### src/rtl/pad_poller_pkg.sv
// Shared types and constants for the serial game-pad poller.
package pad_poller_pkg;

  typedef enum logic [2:0] {
    IDLE,
    LATCH,
    SETTLE,
    CLK_HI,
    CLK_LO,
    DONE,
    GAP
  } state_e;

  localparam int unsigned MIN_HALF_PERIOD = 3;
  localparam int unsigned NES_BITS        = 8;
  localparam int unsigned SNES_BITS       = 16;

  // Larger of two unsigned values, used to size the shared phase timer.
  function automatic int unsigned max_u(input int unsigned a, input int unsigned b);
    return (a > b) ? a : b;
  endfunction

endpackage

### src/rtl/pad_poller_if.sv
// Pad-side pins and game-side results of the pad poller.
interface pad_poller_if
  import pad_poller_pkg::*;
#(
  parameter int unsigned NUM_PADS = 2,
  parameter int unsigned NUM_BITS = NES_BITS
);
  logic                         enable;
  logic [NUM_PADS-1:0]          data;
  logic                         latch;
  logic                         pad_clk;
  logic [NUM_PADS*NUM_BITS-1:0] buttons;
  logic [NUM_PADS*NUM_BITS-1:0] pressed;
  logic                         valid;
  logic                         busy;

  modport master (
    input  enable, data,
    output latch, pad_clk, buttons, pressed, valid, busy
  );

  modport slave (
    output enable, data,
    input  latch, pad_clk, buttons, pressed, valid, busy
  );
endinterface

### src/rtl/pad_sync.sv
// Two-flop synchroniser; resets to the released (high) pad level.
module pad_sync #(
  parameter int unsigned WIDTH = 1
) (
  input  logic             clk,
  input  logic             rst,
  input  logic [WIDTH-1:0] d,
  output logic [WIDTH-1:0] q
);
  logic [WIDTH-1:0] meta;

  // Two-stage capture of the asynchronous pad lines.
  always_ff @(posedge clk or posedge rst) begin
    if (rst) begin
      meta <= '1;
      q    <= '1;
    end else begin
      meta <= d;
      q    <= meta;
    end
  end
endmodule

### src/rtl/pad_poller.sv
// Polls NUM_PADS serial pads over a shared latch/clock and publishes
// button vectors atomically at the end of each poll.
module pad_poller
  import pad_poller_pkg::*;
#(
  parameter int unsigned NUM_PADS    = 2,
  parameter int unsigned NUM_BITS    = NES_BITS,
  parameter int unsigned HALF_PERIOD = 4,
  parameter int unsigned POLL_GAP    = 64
) (
  input  logic          clk_900KHz,
  input  logic          reset,
  pad_poller_if.master  bus
);
  localparam int unsigned TOT  = NUM_PADS * NUM_BITS;
  localparam int unsigned TMAX = max_u(2 * HALF_PERIOD, POLL_GAP);
  localparam int unsigned TW   = $clog2(TMAX);
  localparam int unsigned BW   = (NUM_BITS > 1) ? $clog2(NUM_BITS) : 1;

  localparam logic [TW-1:0] T_LATCH = TW'(2 * HALF_PERIOD - 1);
  localparam logic [TW-1:0] T_HALF  = TW'(HALF_PERIOD - 1);
  localparam logic [TW-1:0] T_GAP   = TW'(POLL_GAP - 1);
  localparam logic [BW-1:0] B_LAST  = BW'(NUM_BITS - 1);

  state_e              state;
  logic [TW-1:0]       timer;
  logic [BW-1:0]       bit_idx;
  logic [NUM_PADS-1:0] sync_q;
  logic [TOT-1:0]      shadow;
  logic                sample_c;

  pad_sync #(.WIDTH(NUM_PADS)) u_sync (
    .clk (clk_900KHz),
    .rst (reset),
    .d   (bus.data),
    .q   (sync_q)
  );

  // A bit is taken on the last cycle of SETTLE (bit 0) and of each CLK_LO.
  always_comb begin
    sample_c = ((state == SETTLE) || (state == CLK_LO)) && (timer == T_HALF);
  end

  // Per-pad shadow lane; inverted because pad data is active-low.
  for (genvar g = 0; g < NUM_PADS; g++) begin : g_lane
    logic [NUM_BITS-1:0] lane;

    // Capture the current bit of this pad into its lane.
    always_ff @(posedge clk_900KHz or posedge reset) begin
      if (reset) begin
        lane <= '0;
      end else if (sample_c) begin
        lane[bit_idx] <= ~sync_q[g];
      end
    end

    assign shadow[g*NUM_BITS +: NUM_BITS] = lane;
  end

  // Poll sequencer with registered pin and result outputs.
  always_ff @(posedge clk_900KHz or posedge reset) begin
    if (reset) begin
      state       <= IDLE;
      timer       <= '0;
      bit_idx     <= '0;
      bus.latch   <= 1'b0;
      bus.pad_clk <= 1'b0;
      bus.busy    <= 1'b0;
      bus.valid   <= 1'b0;
      bus.buttons <= '0;
      bus.pressed <= '0;
    end else begin
      bus.latch   <= (state == LATCH);
      bus.pad_clk <= (state == CLK_HI);
      bus.busy    <= (state == LATCH) || (state == SETTLE) || (state == CLK_HI) ||
                     (state == CLK_LO) || (state == DONE);
      bus.valid   <= (state == DONE);
      bus.pressed <= '0;

      case (state)
        IDLE: begin
          if (bus.enable) begin
            state   <= LATCH;
            timer   <= '0;
            bit_idx <= '0;
          end
        end
        LATCH: begin
          if (timer == T_LATCH) begin
            state <= SETTLE;
            timer <= '0;
          end else begin
            timer <= timer + 1'b1;
          end
        end
        SETTLE: begin
          if (timer == T_HALF) begin
            state   <= CLK_HI;
            timer   <= '0;
            bit_idx <= bit_idx + 1'b1;
          end else begin
            timer <= timer + 1'b1;
          end
        end
        CLK_HI: begin
          if (timer == T_HALF) begin
            state <= CLK_LO;
            timer <= '0;
          end else begin
            timer <= timer + 1'b1;
          end
        end
        CLK_LO: begin
          if (timer == T_HALF) begin
            timer <= '0;
            if (bit_idx == B_LAST) begin
              state <= DONE;
            end else begin
              state   <= CLK_HI;
              bit_idx <= bit_idx + 1'b1;
            end
          end else begin
            timer <= timer + 1'b1;
          end
        end
        DONE: begin
          bus.buttons <= shadow;
          bus.pressed <= shadow & ~bus.buttons;
          state       <= GAP;
          timer       <= '0;
        end
        GAP: begin
          if (timer == T_GAP) begin
            state   <= bus.enable ? LATCH : IDLE;
            timer   <= '0;
            bit_idx <= '0;
          end else begin
            timer <= timer + 1'b1;
          end
        end
        default: state <= IDLE;
      endcase
    end
  end
endmodule

### src/flat_wrapper.sv
// flat-port wrapper written by rule: the top's interface ports become plain ports
module pad_poller_flat import pad_poller_pkg::*;
#(
  parameter int unsigned NUM_PADS    = 2,
  parameter int unsigned NUM_BITS    = NES_BITS,
  parameter int unsigned HALF_PERIOD = 4,
  parameter int unsigned POLL_GAP    = 64
)
  (clk_900KHz, reset, bus_enable, bus_data, bus_latch, bus_pad_clk, bus_buttons, bus_pressed, bus_valid, bus_busy);
  pad_poller_if #(.NUM_PADS(NUM_PADS), .NUM_BITS(NUM_BITS)) bus_i ();
  input  logic clk_900KHz;
  input  logic reset;
  input wire logic [$bits(bus_i.enable)-1:0] bus_enable;
  input wire logic [$bits(bus_i.data)-1:0] bus_data;
  output wire logic [$bits(bus_i.latch)-1:0] bus_latch;
  output wire logic [$bits(bus_i.pad_clk)-1:0] bus_pad_clk;
  output wire logic [$bits(bus_i.buttons)-1:0] bus_buttons;
  output wire logic [$bits(bus_i.pressed)-1:0] bus_pressed;
  output wire logic [$bits(bus_i.valid)-1:0] bus_valid;
  output wire logic [$bits(bus_i.busy)-1:0] bus_busy;
  assign bus_i.enable = bus_enable;
  assign bus_i.data = bus_data;
  assign bus_latch = bus_i.latch;
  assign bus_pad_clk = bus_i.pad_clk;
  assign bus_buttons = bus_i.buttons;
  assign bus_pressed = bus_i.pressed;
  assign bus_valid = bus_i.valid;
  assign bus_busy = bus_i.busy;
  pad_poller #(.NUM_PADS(NUM_PADS), .NUM_BITS(NUM_BITS), .HALF_PERIOD(HALF_PERIOD), .POLL_GAP(POLL_GAP)) u_core (.clk_900KHz(clk_900KHz), .reset(reset), .bus(bus_i));
endmodule
### config.mk
export PLATFORM = asap7
export DESIGN_NAME = pad_poller_flat
export DESIGN_NICKNAME = d
export VERILOG_FILES = /design/src/rtl/pad_poller_pkg.sv /design/src/rtl/pad_poller_if.sv /design/src/rtl/pad_sync.sv /design/src/rtl/pad_poller.sv /design/src/flat_wrapper.sv
export SDC_FILE = /design/constraint.sdc
export NUM_CORES = 1
export LEC_CHECK = 0
export ABC_AREA = 1
export BUFFER_PORTS_ARGS = -buffer_cell BUFx2_ASAP7_75t_R
export CAP_MARGIN = 30
export CORE_MARGIN = 2
export CORE_UTILIZATION = 54
export CORNER = TC
export DETAILED_ROUTE_END_ITERATION = 10
export GPL_TIMING_DRIVEN = 0
export HOLD_SLACK_MARGIN = 5.0
export PLACE_DENSITY = 0.77
export SLEW_MARGIN = 20
export SYNTH_ARGS = -nofsm -noshare
export SYNTH_HDL_FRONTEND = slang
export SYNTH_SLANG_ARGS = --single-unit
### constraint.sdc
# times in ps, capacitances in fF
create_clock -name clk_900KHz -period 341 [get_ports clk_900KHz]
set_input_delay 68.2 -clock clk_900KHz [delete_from_list [all_inputs] [get_ports clk_900KHz]]
set_output_delay 68.2 -clock clk_900KHz [all_outputs]
set_load 1 [all_outputs]
After elaboration in Yosys (flattened, before gate mapping)
Index checks and enable logic that the tools add are counted.
{"block": "totals", "in_bits": 5, "ff_bits": 68, "word_cells": 77, "out_inout_bits": 36}
{"block": "classes", "n_addsub": 2, "n_bitwise": 4, "mux": 25, "magnitude_cmp": 2, "n_eq_ne": 17, "n_reduce_logical": 14}
{"operator": "3-bit 2-to-1 mux", "count": 12}
{"operator": "6-bit case mux with 5 select lines", "count": 1}
{"operator": "6-bit 2-to-1 mux", "count": 4}
{"operator": "3-bit case mux with 7 select lines", "count": 1}
{"operator": "16-bit bitwise AND", "count": 1}
{"operator": "8-bit bitwise mux", "count": 2}
{"operator": "16-bit 2-to-1 mux", "count": 1}
{"operator": "16-bit NOT", "count": 1}
{"operator": "3-bit == test (second input constant)", "count": 4}
{"operator": "3-bit case mux with 4 select lines", "count": 1}
{"operator": "6-bit AND reduction", "count": 2}
{"operator": "2-bit != test (second input constant)", "count": 5}
{"operator": "6-bit by 1-bit adder with 6-bit output (second input constant)", "count": 1}
{"operator": "3-bit by 2-bit == test with 1-bit output (second input constant)", "count": 2}
{"operator": "6-bit by 2-bit == test with 1-bit output (second input constant)", "count": 1}
{"operator": "6-bit by 3-bit == test with 1-bit output (second input constant)", "count": 1}
{"operator": "6-bit == test (second input constant)", "count": 1}
{"operator": "1-bit logical OR", "count": 5}
{"operator": "5-bit nonzero test", "count": 1}
{"operator": "3-bit by 4-bit < comparator with 1-bit output (second input constant)", "count": 1}
{"operator": "2-bit by 1-bit != test with 1-bit output (second input constant)", "count": 2}
{"operator": "4-bit nonzero test", "count": 1}
{"operator": "3-bit by 1-bit adder with 3-bit output (second input constant)", "count": 1}
{"operator": "1-bit demux with 3-bit select", "count": 1}
{"operator": "other kinds (8)", "count": 11}

Longest topological paths before layout
Gate-level depths: netlist (run 1).
{"block": "logic_depth", "ltp_word": 5, "ltp_mapped": 9, "mapped_depth_nobuf": 7}

Modules after synthesis
A second synthesis (run 1) with hierarchy kept.
{"block": "hier_totals", "hier_cells": 360, "hier_area_um2": 53.844}
{"mod": "pad_poller", "area_per_inst_um2": 51.919, "cells_per_inst": 350, "instances": 1}
{"mod": "pad_sync", "area_per_inst_um2": 1.925, "cells_per_inst": 10, "instances": 1}

Least setup slack after synthesis (run 1)
Ideal clock, no wire load.
{"block": "synth_path", "path_type": "register to register", "from": "register u_core.timer[1]", "to": "register u_core.g_lane[0].lane[6]", "arrival_time_ps": 223.8, "setup_ps": 22.2, "slack_ps": 95.1, "stages_incl_launch_ff": 8, "period_less_slack_ps": 245.9, "path_cell_list": "DFFASRHQNx1 > NOR2x2 > NAND2x2 > NOR2x2 > BUFx12f > NAND2x1 > OR3x1 > NAND2x1"}
{"block": "synth_between", "elab_chain_len": 2}
{"item": "from (decl)", "line": "pad_poller.sv:26", "rtl": "logic [TW-1:0] timer;"}
{"item": "from (signal assigned)", "line": "pad_poller.sv:93", "rtl": "timer <= timer + 1'b1;"}
{"item": "from (signal assigned)", "line": "pad_poller.sv:102", "rtl": "timer <= timer + 1'b1;"}
{"item": "from (signal assigned)", "line": "pad_poller.sv:110", "rtl": "timer <= timer + 1'b1;"}
{"item": "6-bit by 2-bit == test with 1-bit output", "line": "pad_poller.sv:41", "rtl": "sample_c = ((state == SETTLE) || (state == CLK_LO)) && (timer == T_HALF);"}
{"item": "1-bit logical AND", "line": "pad_poller.sv:41"}
{"item": "to (signal, indexed assignment)", "line": "pad_poller.sv:53", "rtl": "lane[bit_idx] <= ~sync_q[g];"}
{"item": "to (decl)", "line": "pad_poller.sv:46", "rtl": "logic [NUM_BITS-1:0] lane;"}
No other way between the ends.
A chain may end at the register's enable or synchronous reset.

Worst setup path after layout (run 1)
{"block": "layout_path", "from": "register u_core.timer[4]", "to": "register u_core.g_lane[0].lane[2]"}
The elaborated chain is that of the path after synthesis.

==> impl_metrics.json, run 1 <==
{
  "final_layout_size_suffix_gt1_frac": 0.271,
  "grt_pass1_wl_mm": 1.44,
  "rsz0062_at_grt": "false",
  "endpoint_kind": "flop",
  "dpl_cell_area_sq_um": 61.7,
  "synth_cell_types": 29,
  "die_x_um": 13.9,
  "clock-skew-final_ps": 6.81,
  "num_rows": 36,
  "maxSlewViolCount": 0,
  "cts_tree": "done",
  "syn_inst": 361,
  "die_h_um": 13.9,
  "n_antenna_cell": 0,
  "clk_path_buf_depth": 2,
  "numCtsBuffers": 9,
  "die_area_sq_um": 195,
  "wl_per_cell_um": 1.48,
  "first_pass_iters": 3,
  "ant_nets": 0,
  "worstMarginPinSlew_ps": 119,
  "grt.overflow.total": 0,
  "synth_ff_type": "DFFASRHQNx1",
  "synthTopCellsByArea": "DFFASRHQNx1 48%, NOR2x1 7.2%, OAI21x1 6.8%, INVx1 5.4%, AND2x2 4.1%",
  "design_area_sq_um": 63.5,
  "start_util": 0.556,
  "finalSetupViolations": 0,
  "vias": 3175,
  "cts_resized": 0,
  "crit_required_ps": 387,
  "period_needed_ps": 270,
  "htreeDepth": 3,
  "power_density_nw_per_um2": 11800,
  "root_buffer": "BUFx2",
  "p_leak_nw": 44.3,
  "critPathLaunchType": "flop",
  "synth_largest_area_cell": "DFFASRHQNx1",
  "rr_endpoint": "u_core.g_lane[0].lane[2]",
  "layout_common_cells": "68 x DFFASRHQNx1, 68 x TIEHIx1, 65 x INVx1, 56 x BUFx2, 44 x NOR2x1",
  "max_freq_ghz": 3.71,
  "hold_path_class": "in2reg",
  "core_sq_um": 96.1,
  "finalHoldViolations": 0,
  "ios": 41,
  "dp_hpwl_um": 665,
  "holdPathStages": 2,
  "clk_pin_slew_worst_paths_ps": 39,
  "min_from": "bus_data[0]",
  "syn-cell-area_sq_um": 53.5,
  "maxCapViolCount": 0,
  "clock_sinks": 68,
  "min_period_over_period": 0.791,
  "syn2layout_area_growth_pct": 18.8,
  "grt_max_degree": 36,
  "drt_iter0_markers": 93,
  "slew_headroom": 0.628,
  "r2r-start": "u_core.timer[4]",
  "viasPerCell": 5.68,
  "status": "completed",
  "grt_pass1_vias": 2999,
  "crit_arrival_ps": 316,
  "finalNonFillerCells": 559,
  "nets": 487,
  "postSynthAreaPerCell_sq_um": 0.148,
  "vdd_drop_max_mv": 3.09,
  "gp_congestion": 0.562,
  "placement.io_buffers": 40,
  "critical_path_class": "reg2reg",
  "yosysTopAreaCellShare": 0.482,
  "ys.warnings.count": 1,
  "synth_seq_area_share": 0.482,
  "ff2ff_path_depth": 6,
  "asyncSetResetFlopFracSynth": 1.00,
  "clock_latency_ps": 65,
  "synth_seq_cells": 68,
  "crit_start": "u_core.timer[4]",
  "holdPathEnd": "u_core.u_sync.meta[0]",
  "remaining_drc_errors": 0,
  "regToRegSetupSlack_ps": 71,
  "dp.cells": 541,
  "post_cts.repair.setup_buffers": 0,
  "crit_fanout": 10,
  "drt-total-wl_um": 828,
  "grt_use_total": 0.0556
}
[where the power goes]
group          switching, mW  total [mW]  internal, mW
clock network         0.0929       0.141        0.0485
logic                  0.243       0.377         0.133
registers             0.0227       0.229         0.206
total                  0.359       0.747         0.388
[cells in the mapped netlist, types with 2 or more instances]
library cell and n:
NAND3x1 9, INVx2 4, NOR3x1 7, DFFASRHQNx1 68, OAI21x1 31, XNOR2x2 2, XOR2x2 3, NOR2x2 10
INVx1 66, NAND2x2 7, AND3x1 2, AOI21x1 14, NAND2x1 23, AND2x2 25, NAND3x2 4, OR3x1 3
BUFx2 5, AO21x1 21, BUFx6f 4, NOR2x1 44
[worst max-delay path: stages (launching register included)]
cell and delay (ps):
DFFASRHQNx1 84, NAND3x1 41, NOR2x2 30, BUFx12f 28, NAND3x1 28, NOR2x1 23, NOR2x2 13
[area by class of cell]
class	count	area, sq um
inverters	73	3.46
clock inverters	6	0.758
flip-flops and latches	68	25.8
clock buffers	10	0.860
tie cells	68	2.97
plain buffers	12	1.41
repair buffers	43	3.38
well taps	72	2.10
multi-input cells	207	22.8
fillers	490	32.5
[worst max-delay path by stage]
| stage | endpoint | slack (ps) | cells after the start |
|---|---|---|---|
| after global routing | u_core.g_lane[0].lane[2] | 62 | 6 |
| after detailed placement | u_core.timer[2] | 79 | 6 |
| after global placement | u_core.u_sync.q[1] | -73 | 2 |
| final | u_core.g_lane[0].lane[2] | 71 | 6 |
| after floorplan | u_core.u_sync.meta[0] | 7 | 1 |
| after CTS | u_core.g_lane[0].lane[2] | 69 | 6 |
[registers in the layout (all words and copies together) (netlist names), 2 cells and up]
name / cells
u_core.bus.buttons: 16
u_core.bus.pressed: 16
u_core.g_lane.lane: 16
u_core.timer: 6
u_core.bit_idx: 3
u_core.state: 3
u_core.u_sync.meta: 2
u_core.u_sync.q: 2
[stage by stage]
| stage | util | hold WS, ps | setup TNS (ps) | total power [mW] | worst slack [ps] |
|---|---|---|---|---|---|
| floorplan | - | 46.6 | 0 | 0.563 | 7.33 |
| CTS | 0.661 | 12.5 | 0 | 0.753 | 69.2 |
| global route | 0.661 | 7.45 | 0 | 0.780 | 62.1 |
| finish | 0.661 | 15.3 | 0 | 0.747 | 71.1 |
| global placement | 0.639 | 46.9 | -292 | 0.607 | -73.0 |
| detailed placement | 0.643 | 47.3 | 0 | 0.613 | 78.6 |
[cell families (layout without fill, tap and decap cells)]
logic type      after synthesis  in the layout  share of synthesized area
xor+xnor                      5              5                     0.0150
flops                        68             68                      0.482
compound gates               67             67                      0.134
other cells                   1             68                   0.000818
simple gates                135            135                      0.277
buf+inv                      85            144                     0.0906
[repair_timing]
action / in CTS / in global routing
setup endpoints to repair: 0 / 0
hold buffers: 2 / 0
hold endpoints to repair: 2 / 0
[layer usage]
layer,wire (um),part of all wire,track usage
M6,0,0,0
M3,421,0.51,0.112
M4,58,0.070,0.0200
M7,0,0,0
M5,14,0.017,0.0110
M2,333,0.40,0.128
(Power assumes the default switching activity.)
==> run 2: changes to the inputs <==
--- a/config.mk
+++ b/config.mk
@@ -5,16 +5,16 @@
 export SDC_FILE = /design/constraint.sdc
 export NUM_CORES = 1
 export LEC_CHECK = 0
-export ABC_AREA = 1
+export ABC_AREA = 0
 export BUFFER_PORTS_ARGS = -buffer_cell BUFx2_ASAP7_75t_R
 export CAP_MARGIN = 30
 export CORE_MARGIN = 2
-export CORE_UTILIZATION = 54
+export CORE_UTILIZATION = 59
 export CORNER = TC
 export DETAILED_ROUTE_END_ITERATION = 10
 export GPL_TIMING_DRIVEN = 0
 export HOLD_SLACK_MARGIN = 5.0
-export PLACE_DENSITY = 0.77
+export PLACE_DENSITY = 0.81
 export SLEW_MARGIN = 20
 export SYNTH_ARGS = -nofsm -noshare
 export SYNTH_HDL_FRONTEND = slang
==> constraint.sdc (replaced) <==
# times in ps, capacitances in fF
create_clock -name clk_900KHz -period 266 [get_ports clk_900KHz]
set_input_delay 53.2 -clock clk_900KHz [delete_from_list [all_inputs] [get_ports clk_900KHz]]
set_output_delay 53.2 -clock clk_900KHz [all_outputs]
set_load 1 [all_outputs]
==> run 2 against run 1 <==
Effect of this change:
- the run now ends with negative setup slack unresolved
- maximum frequency fell by 8.1%
- sequential power rose by 58%
- critical path type unchanged
- combinational power increased by 90%
==> impl_metrics.json, run 2 <==
{
  "die_area_sq_um": 170,
  "core_sq_um": 77.4,
  "first_pass_iters": 4,
  "drt_iter0_markers": 108,
  "htreeDepth": 3,
  "min_period_over_period": 1.10,
  "slew_headroom": 0.683,
  "maxSlewViolCount": 0,
  "grt_max_degree": 69,
  "grt.overflow.total": 0,
  "nets": 503,
  "ant_nets": 0,
  "n_antenna_cell": 0,
  "place_ws_ps": -50.9,
  "cts_tree": "done",
  "power_density_nw_per_um2": 20000,
  "maxCapViolCount": 0,
  "layout_common_cells": "68 x DFFASRHQNx1, 68 x TIEHIx1, 63 x BUFx2, 63 x INVx1, 38 x OA21x2",
  "finalSetupViolations": 27,
  "crit_arrival_ps": 344,
  "synth_seq_cells": 68,
  "hold_path_class": "in2reg",
  "hold_ws_ps": 13.5,
  "worstMarginPinSlew_ps": 101,
  "finalHoldViolations": 0,
  "yosysTopAreaCellShare": 0.536,
  "start_util": 0.621,
  "period_needed_ps": 294,
  "grt_pass1_wl_mm": 1.51,
  "p_leak_nw": 47.8,
  "crit_required_ps": 316,
  "clock-skew-final_ps": 6.42,
  "ys.warnings.count": 1,
  "syn_inst": 334,
  "clk_pin_slew_worst_paths_ps": 39,
  "synth_largest_area_cell": "DFFASRHQNx1",
  "remaining_drc_errors": 0,
  "numCtsBuffers": 9,
  "path_buf_inv": 2,
  "status": "finished with violations",
  "synth_seq_area_share": 0.536,
  "viasPerCell": 6.47,
  "crit_family": "simple AND/OR/NAND/NOR gates",
  "multi_input_area_sq_um": 19.2,
  "critPathLaunchType": "flop",
  "seqCellArea_sq_um": 25.8,
  "tns_ps": -385,
  "p_total_mw": 1.27,
  "clock_latency_ps": 67,
  "die_h_um": 13.0,
  "vias": 3670,
  "vdd_drop_max_mv": 4.87,
  "dp_hpwl_um": 636,
  "syn-cell-area_sq_um": 48.1,
  "violations": "negative setup slack",
  "critPathMaxStageDelay_ps": 76,
  "critical_path_class": "reg2reg",
  "die_x_um": 13.0,
  "synth_ff_type": "DFFASRHQNx1",
  "endpoint_kind": "flop",
  "clk_path_buf_depth": 2,
  "synthTopCellsByArea": "DFFASRHQNx1 54%, OA21x2 8.1%, INVx1 6.0%, AO21x1 5.3%, NAND2x1 4.9%",
  "clock_sinks": 68,
  "syn2layout_area_growth_pct": 32.0,
  "wl_per_cell_um": 1.77,
  "placement.io_buffers": 40,
  "grt_use_total": 0.0682,
  "grt_pass1_vias": 3190,
  "fill_cells": 340,
  "ios": 41,
  "root_buffer": "BUFx2",
  "num_rows": 32,
  "crit_slowest_cell": "DFFASRHQNx1",
  "reg_top3": "u_core.bus.buttons (16), u_core.bus.pressed (16), u_core.g_lane.lane (16)",
  "final_layout_size_suffix_gt1_frac": 0.364,
  "crit_chain": "BUFx6f -> OR5x1 -> BUFx6f -> OR5x1 -> NAND2x1 -> OA21x2",
  "drt-total-wl_mm": 1.00,
  "synth_cell_types": 27,
  "asyncSetResetFlopFracSynth": 1.00,
  "crit_fanout": 6,
  "fin_ws_ps": -27.6,
  "synth.top_cells.by_count": "68 x DFFASRHQNx1, 66 x INVx1, 38 x OA21x2",
  "postSynthAreaPerCell_sq_um": 0.144,
  "yosysMostFrequentCell": "DFFASRHQNx1",
  "rsz0062_at_grt": "true",
  "gp_congestion": 0.547,
  "max_freq_ghz": 3.41
}
## run 2: cell types whose count changed in the layout (fill, tap and decap cells not counted), sizes merged, moves of 8 or more
| cell | previous run | this run |
|---|---|---|
| AND2 | 25 | 7 |
| AO21 | 21 | 29 |
| OA21 | 1 | 38 |
| OAI21 | 31 | 3 |
| NAND3 | 13 | 0 |
| INV | 78 | 70 |
| NOR2 | 54 | 9 |
| AND3 | 2 | 23 |
| BUF | 65 | 112 |
## run 2: final cells by class
type,instances,share of cell area
Buffer,16,0.0255
Clock buffer,11,0.0163
Clock inverter,5,0.0113
Inverter,66,0.0466
Multi-Input combinational cell,184,0.303
Sequential cell,68,0.406
Tap cell,64,0.0294
Tie cell,68,0.0469
Timing Repair Buffer,85,0.115
## run 2: worst min-delay path: stages
cell and delay [ps]:
BUFx2 15, BUFx2 17, BUFx2 17
## run 2: routing by layer
layer,global-route usage,routed length (um),share of wire,up-vias
M1,-,-,-,1360
M2,0.147,347,0.35,2002
M3,0.144,528,0.53,268
M4,0.0174,96,0.096,38
M5,0.0224,29,0.029,2
M6,0,0,0,0
M7,0,0,0,-
## run 2: timing repair
| action | 4_1_cts | 5_1_grt |
|---|---|---|
| hold buffers | 4 | 1 |
| gates resized for setup | 8 | 15 |
| setup buffers | 21 | 18 |
| pin swaps | 19 | 23 |
| gates cloned | 1 | 0 |
| hold endpoints to repair | 2 | 32 |
| setup endpoints to repair | 54 | 36 |
## run 2: power by group
group	internal [mW]	switching, mW	leakage [nW]	total (mW)
Sequential	0.320	0.0407	10.6	0.361
Combinational	0.377	0.340	35.5	0.717
Clock	0.0736	0.121	1.79	0.195
## run 2: logic make-up after synthesis
logic type,synth area share
other,0.000909
buffers and inverters,0.0879
flip-flops,0.536
AO/OA/AOI/OAI,0.182
XOR/XNOR,0.0100
AND/OR/NAND/NOR,0.183
## run 2: metrics by stage
stage,instance area (sq um),utilization,cells
floorplan,51.3,-,401
detailed placement,56.1,0.724,505
global route,63.5,0.820,567
CTS,60.7,0.784,547
global placement,56.1,0.724,505
finish,63.5,0.820,567
## run 2: final timing paths
check                                       from                       end  slack, ps  depth (start not counted)
setup / recovery                 u_core.timer[0]  u_core.g_lane[0].lane[2]        -28                          6
hold / removal                       bus_data[0]     u_core.u_sync.meta[0]         13                          3
setup reg to reg                 u_core.timer[0]  u_core.g_lane[0].lane[2]        -28                          6
hold reg to reg            u_core.u_sync.meta[1]        u_core.u_sync.q[1]         44                          1
max in group asynchronous                  reset     u_core.u_sync.meta[1]        147                          4
min in group asynchronous                  reset    u_core.bus.pressed[11]         17                          3
==> run 3: changes to the inputs <==
--- a/config.mk
+++ b/config.mk
@@ -15,6 +15,7 @@
 export GPL_TIMING_DRIVEN = 0
 export HOLD_SLACK_MARGIN = 5.0
 export PLACE_DENSITY = 0.81
+export RECOVER_POWER = 25
 export SLEW_MARGIN = 20
 export SYNTH_ARGS = -nofsm -noshare
 export SYNTH_HDL_FRONTEND = slang
==> run 3 against run 2 <==
Effect of this change:
- final area about the same
- non-clock buffer count did not move
- critical endpoint unchanged
- via count did not move
- wire length unchanged
- core utilization hardly changed
- global-route usage did not move
- sequential power barely moved
- clock power about the same
- combinational power hardly changed
- the run still ends with negative setup slack unresolved
- setup slack unchanged
==> impl_metrics.json, run 3 (synthesis results as in run 2) <==
{
  "crit_family": "simple AND/OR/NAND/NOR gates",
  "die_area_sq_um": 170,
  "clock_latency_ps": 67,
  "grt.overflow.total": 0,
  "power.switching_uw": 502,
  "path_buf_inv": 2,
  "vdd_drop_max_mv": 4.87,
  "htreeDepth": 3,
  "p_leak_nw": 47.8,
  "placement.io_buffers": 40,
  "vias": 3670,
  "slew_headroom": 0.115,
  "ios": 41,
  "reg_top3": "u_core.bus.buttons (16), u_core.bus.pressed (16), u_core.g_lane.lane (16)",
  "place_ws_ps": -50.9,
  "grt_max_degree": 69,
  "path_depth": 6,
  "clock_sinks": 68,
  "critical_path_class": "reg2reg",
  "holdPathEnd": "u_core.u_sync.meta[0]",
  "finalHoldViolations": 0,
  "n_antenna_cell": 0,
  "max_freq_ghz": 3.41,
  "worstMarginPinSlew_ps": 283,
  "viasPerCell": 6.47,
  "hold_path_class": "in2reg",
  "power_frac_clock": 0.153,
  "grt_pass1_wl_mm": 1.51,
  "hold_ws_ps": 13.5,
  "syn2layout_area_growth_pct": 31.9,
  "ant_nets": 0,
  "root_buffer": "BUFx2",
  "core_sq_um": 77.4,
  "endpoint_kind": "flop",
  "ff2ff_path_depth": 6,
  "maxSlewViolCount": 0,
  "die_x_um": 13.0,
  "crit_arrival_ps": 344,
  "crit_required_ps": 316,
  "gp_congestion": 0.547,
  "first_pass_iters": 4,
  "rsz0062_at_grt": "true",
  "critPathMaxStageDelay_ps": 76,
  "dp.cells": 505,
  "layout_common_cells": "68 x DFFASRHQNx1, 68 x TIEHIx1, 64 x INVx1, 63 x BUFx2, 38 x OA21x2",
  "status": "finished with violations",
  "seqCellArea_sq_um": 25.8,
  "crit_chain": "BUFx6f -> OR5x1 -> BUFx6f -> OR5x1 -> NAND2x1 -> OA21x2",
  "cts_tree": "done",
  "critPathLaunchType": "flop",
  "drt-total-wl_mm": 1.00,
  "final_core_utilization": 0.819,
  "fill_cells": 340,
  "sw_frac_of_total": 0.394,
  "num_rows": 32,
  "maxCapViolCount": 0,
  "violations": "negative setup slack",
  "r2r-start": "u_core.timer[0]",
  "p_int_uw": 771,
  "min_from": "bus_data[0]",
  "fin_ws_ps": -27.6,
  "finalNonFillerCells": 567,
  "final_layout_size_suffix_gt1_frac": 0.362,
  "power_density_nw_per_um2": 20100,
  "clock-skew-final_ps": 6.42,
  "start_util": 0.621,
  "regToRegSetupSlack_ps": -28,
  "crit_slowest_cell": "DFFASRHQNx1",
  "clk_path_buf_depth": 2,
  "crit_fanout": 6,
  "rr_endpoint": "u_core.g_lane[0].lane[2]",
  "period_needed_ps": 294,
  "grt_use_total": 0.0682,
  "finalSetupViolations": 27,
  "wl_per_cell_um": 1.77,
  "clk_pin_slew_worst_paths_ps": 39,
  "nets": 503,
  "remaining_drc_errors": 0,
  "multi_input_area_sq_um": 19.2,
  "holdPathStages": 3,
  "dp_hpwl_um": 636,
  "numCtsBuffers": 9,
  "min_period_over_period": 1.10,
  "drt_iter0_markers": 108,
  "grt_pass1_vias": 3190,
  "seq_power_share": 0.284,
  "combPwrFrac": 0.563,
  "die_h_um": 13.0
}
## run 3: repair_timing
| item | in CTS | in global routing |
|---|---|---|
| setup endpoints to repair | 54 | 36 |
| endpoints found under the hold margin | 2 | 32 |
| setup buffers | 21 | 18 |
| hold buffers | 4 | 1 |
| pin swaps | 19 | 23 |
| gates resized for setup | 8 | 15 |
| cloned | 1 | 0 |
## run 3: per-stage QoR
step / cell area [sq um] / total power [mW] / TNS, ps
after floorplan: 51.3 / 0.839 / -112
after global placement: 56.1 / 0.935 / -889
after detailed placement: 56.1 / 0.944 / -985
after CTS: 60.7 / 1.19 / -301
after global routing: 63.5 / 1.31 / -495
final: 63.5 / 1.27 / -385
## run 3: how the worst max path moves through the flow
stage               slack [ps]             from                       end
finish                     -28  u_core.timer[0]  u_core.g_lane[0].lane[2]
global route               -29  u_core.state[2]  u_core.g_lane[1].lane[2]
CTS                        -24  u_core.timer[0]  u_core.g_lane[1].lane[2]
detailed placement         -51  u_core.state[2]    u_core.bus.pressed[10]
global placement           -49  u_core.state[2]    u_core.bus.pressed[10]
floorplan                  -16  u_core.timer[4]  u_core.g_lane[0].lane[3]
## run 3: power groups by stage
stage	combinational [mW]	clock (mW)	sequential (mW)
6_report	0.717	0.195	0.361
5_1_grt	0.744	0.205	0.364
4_1_cts	0.633	0.194	0.361
3_5_place_dp	0.568	0	0.376
3_3_place_gp	0.561	0	0.374
2_1_floorplan	0.470	0	0.369
## run 3: routing by layer
| metal | up-vias | part of all wire | track usage | routed length [um] |
|---|---|---|---|---|
| M5 | 2 | 0.029 | 0.0224 | 29 |
| M6 | 0 | 0 | 0 | 0 |
| M3 | 268 | 0.53 | 0.144 | 528 |
| M1 | 1360 | - | - | - |
| M2 | 2002 | 0.35 | 0.147 | 347 |
| M7 | - | 0 | 0 | 0 |
| M4 | 38 | 0.096 | 0.0174 | 96 |
## run 3: area by class of cell
type,instances,area share
Sequential cell,68,0.406
Multi-Input combinational cell,184,0.303
Timing Repair Buffer,85,0.115
Tie cell,68,0.0469
Inverter,66,0.0462
Tap cell,64,0.0294
Buffer,16,0.0255
Clock buffer,11,0.0163
Clock inverter,5,0.0113
## run 3: worst min-delay path: cells and delay by family
kind / cells / cell delay, ps
buffers and inverters: 3 / 49
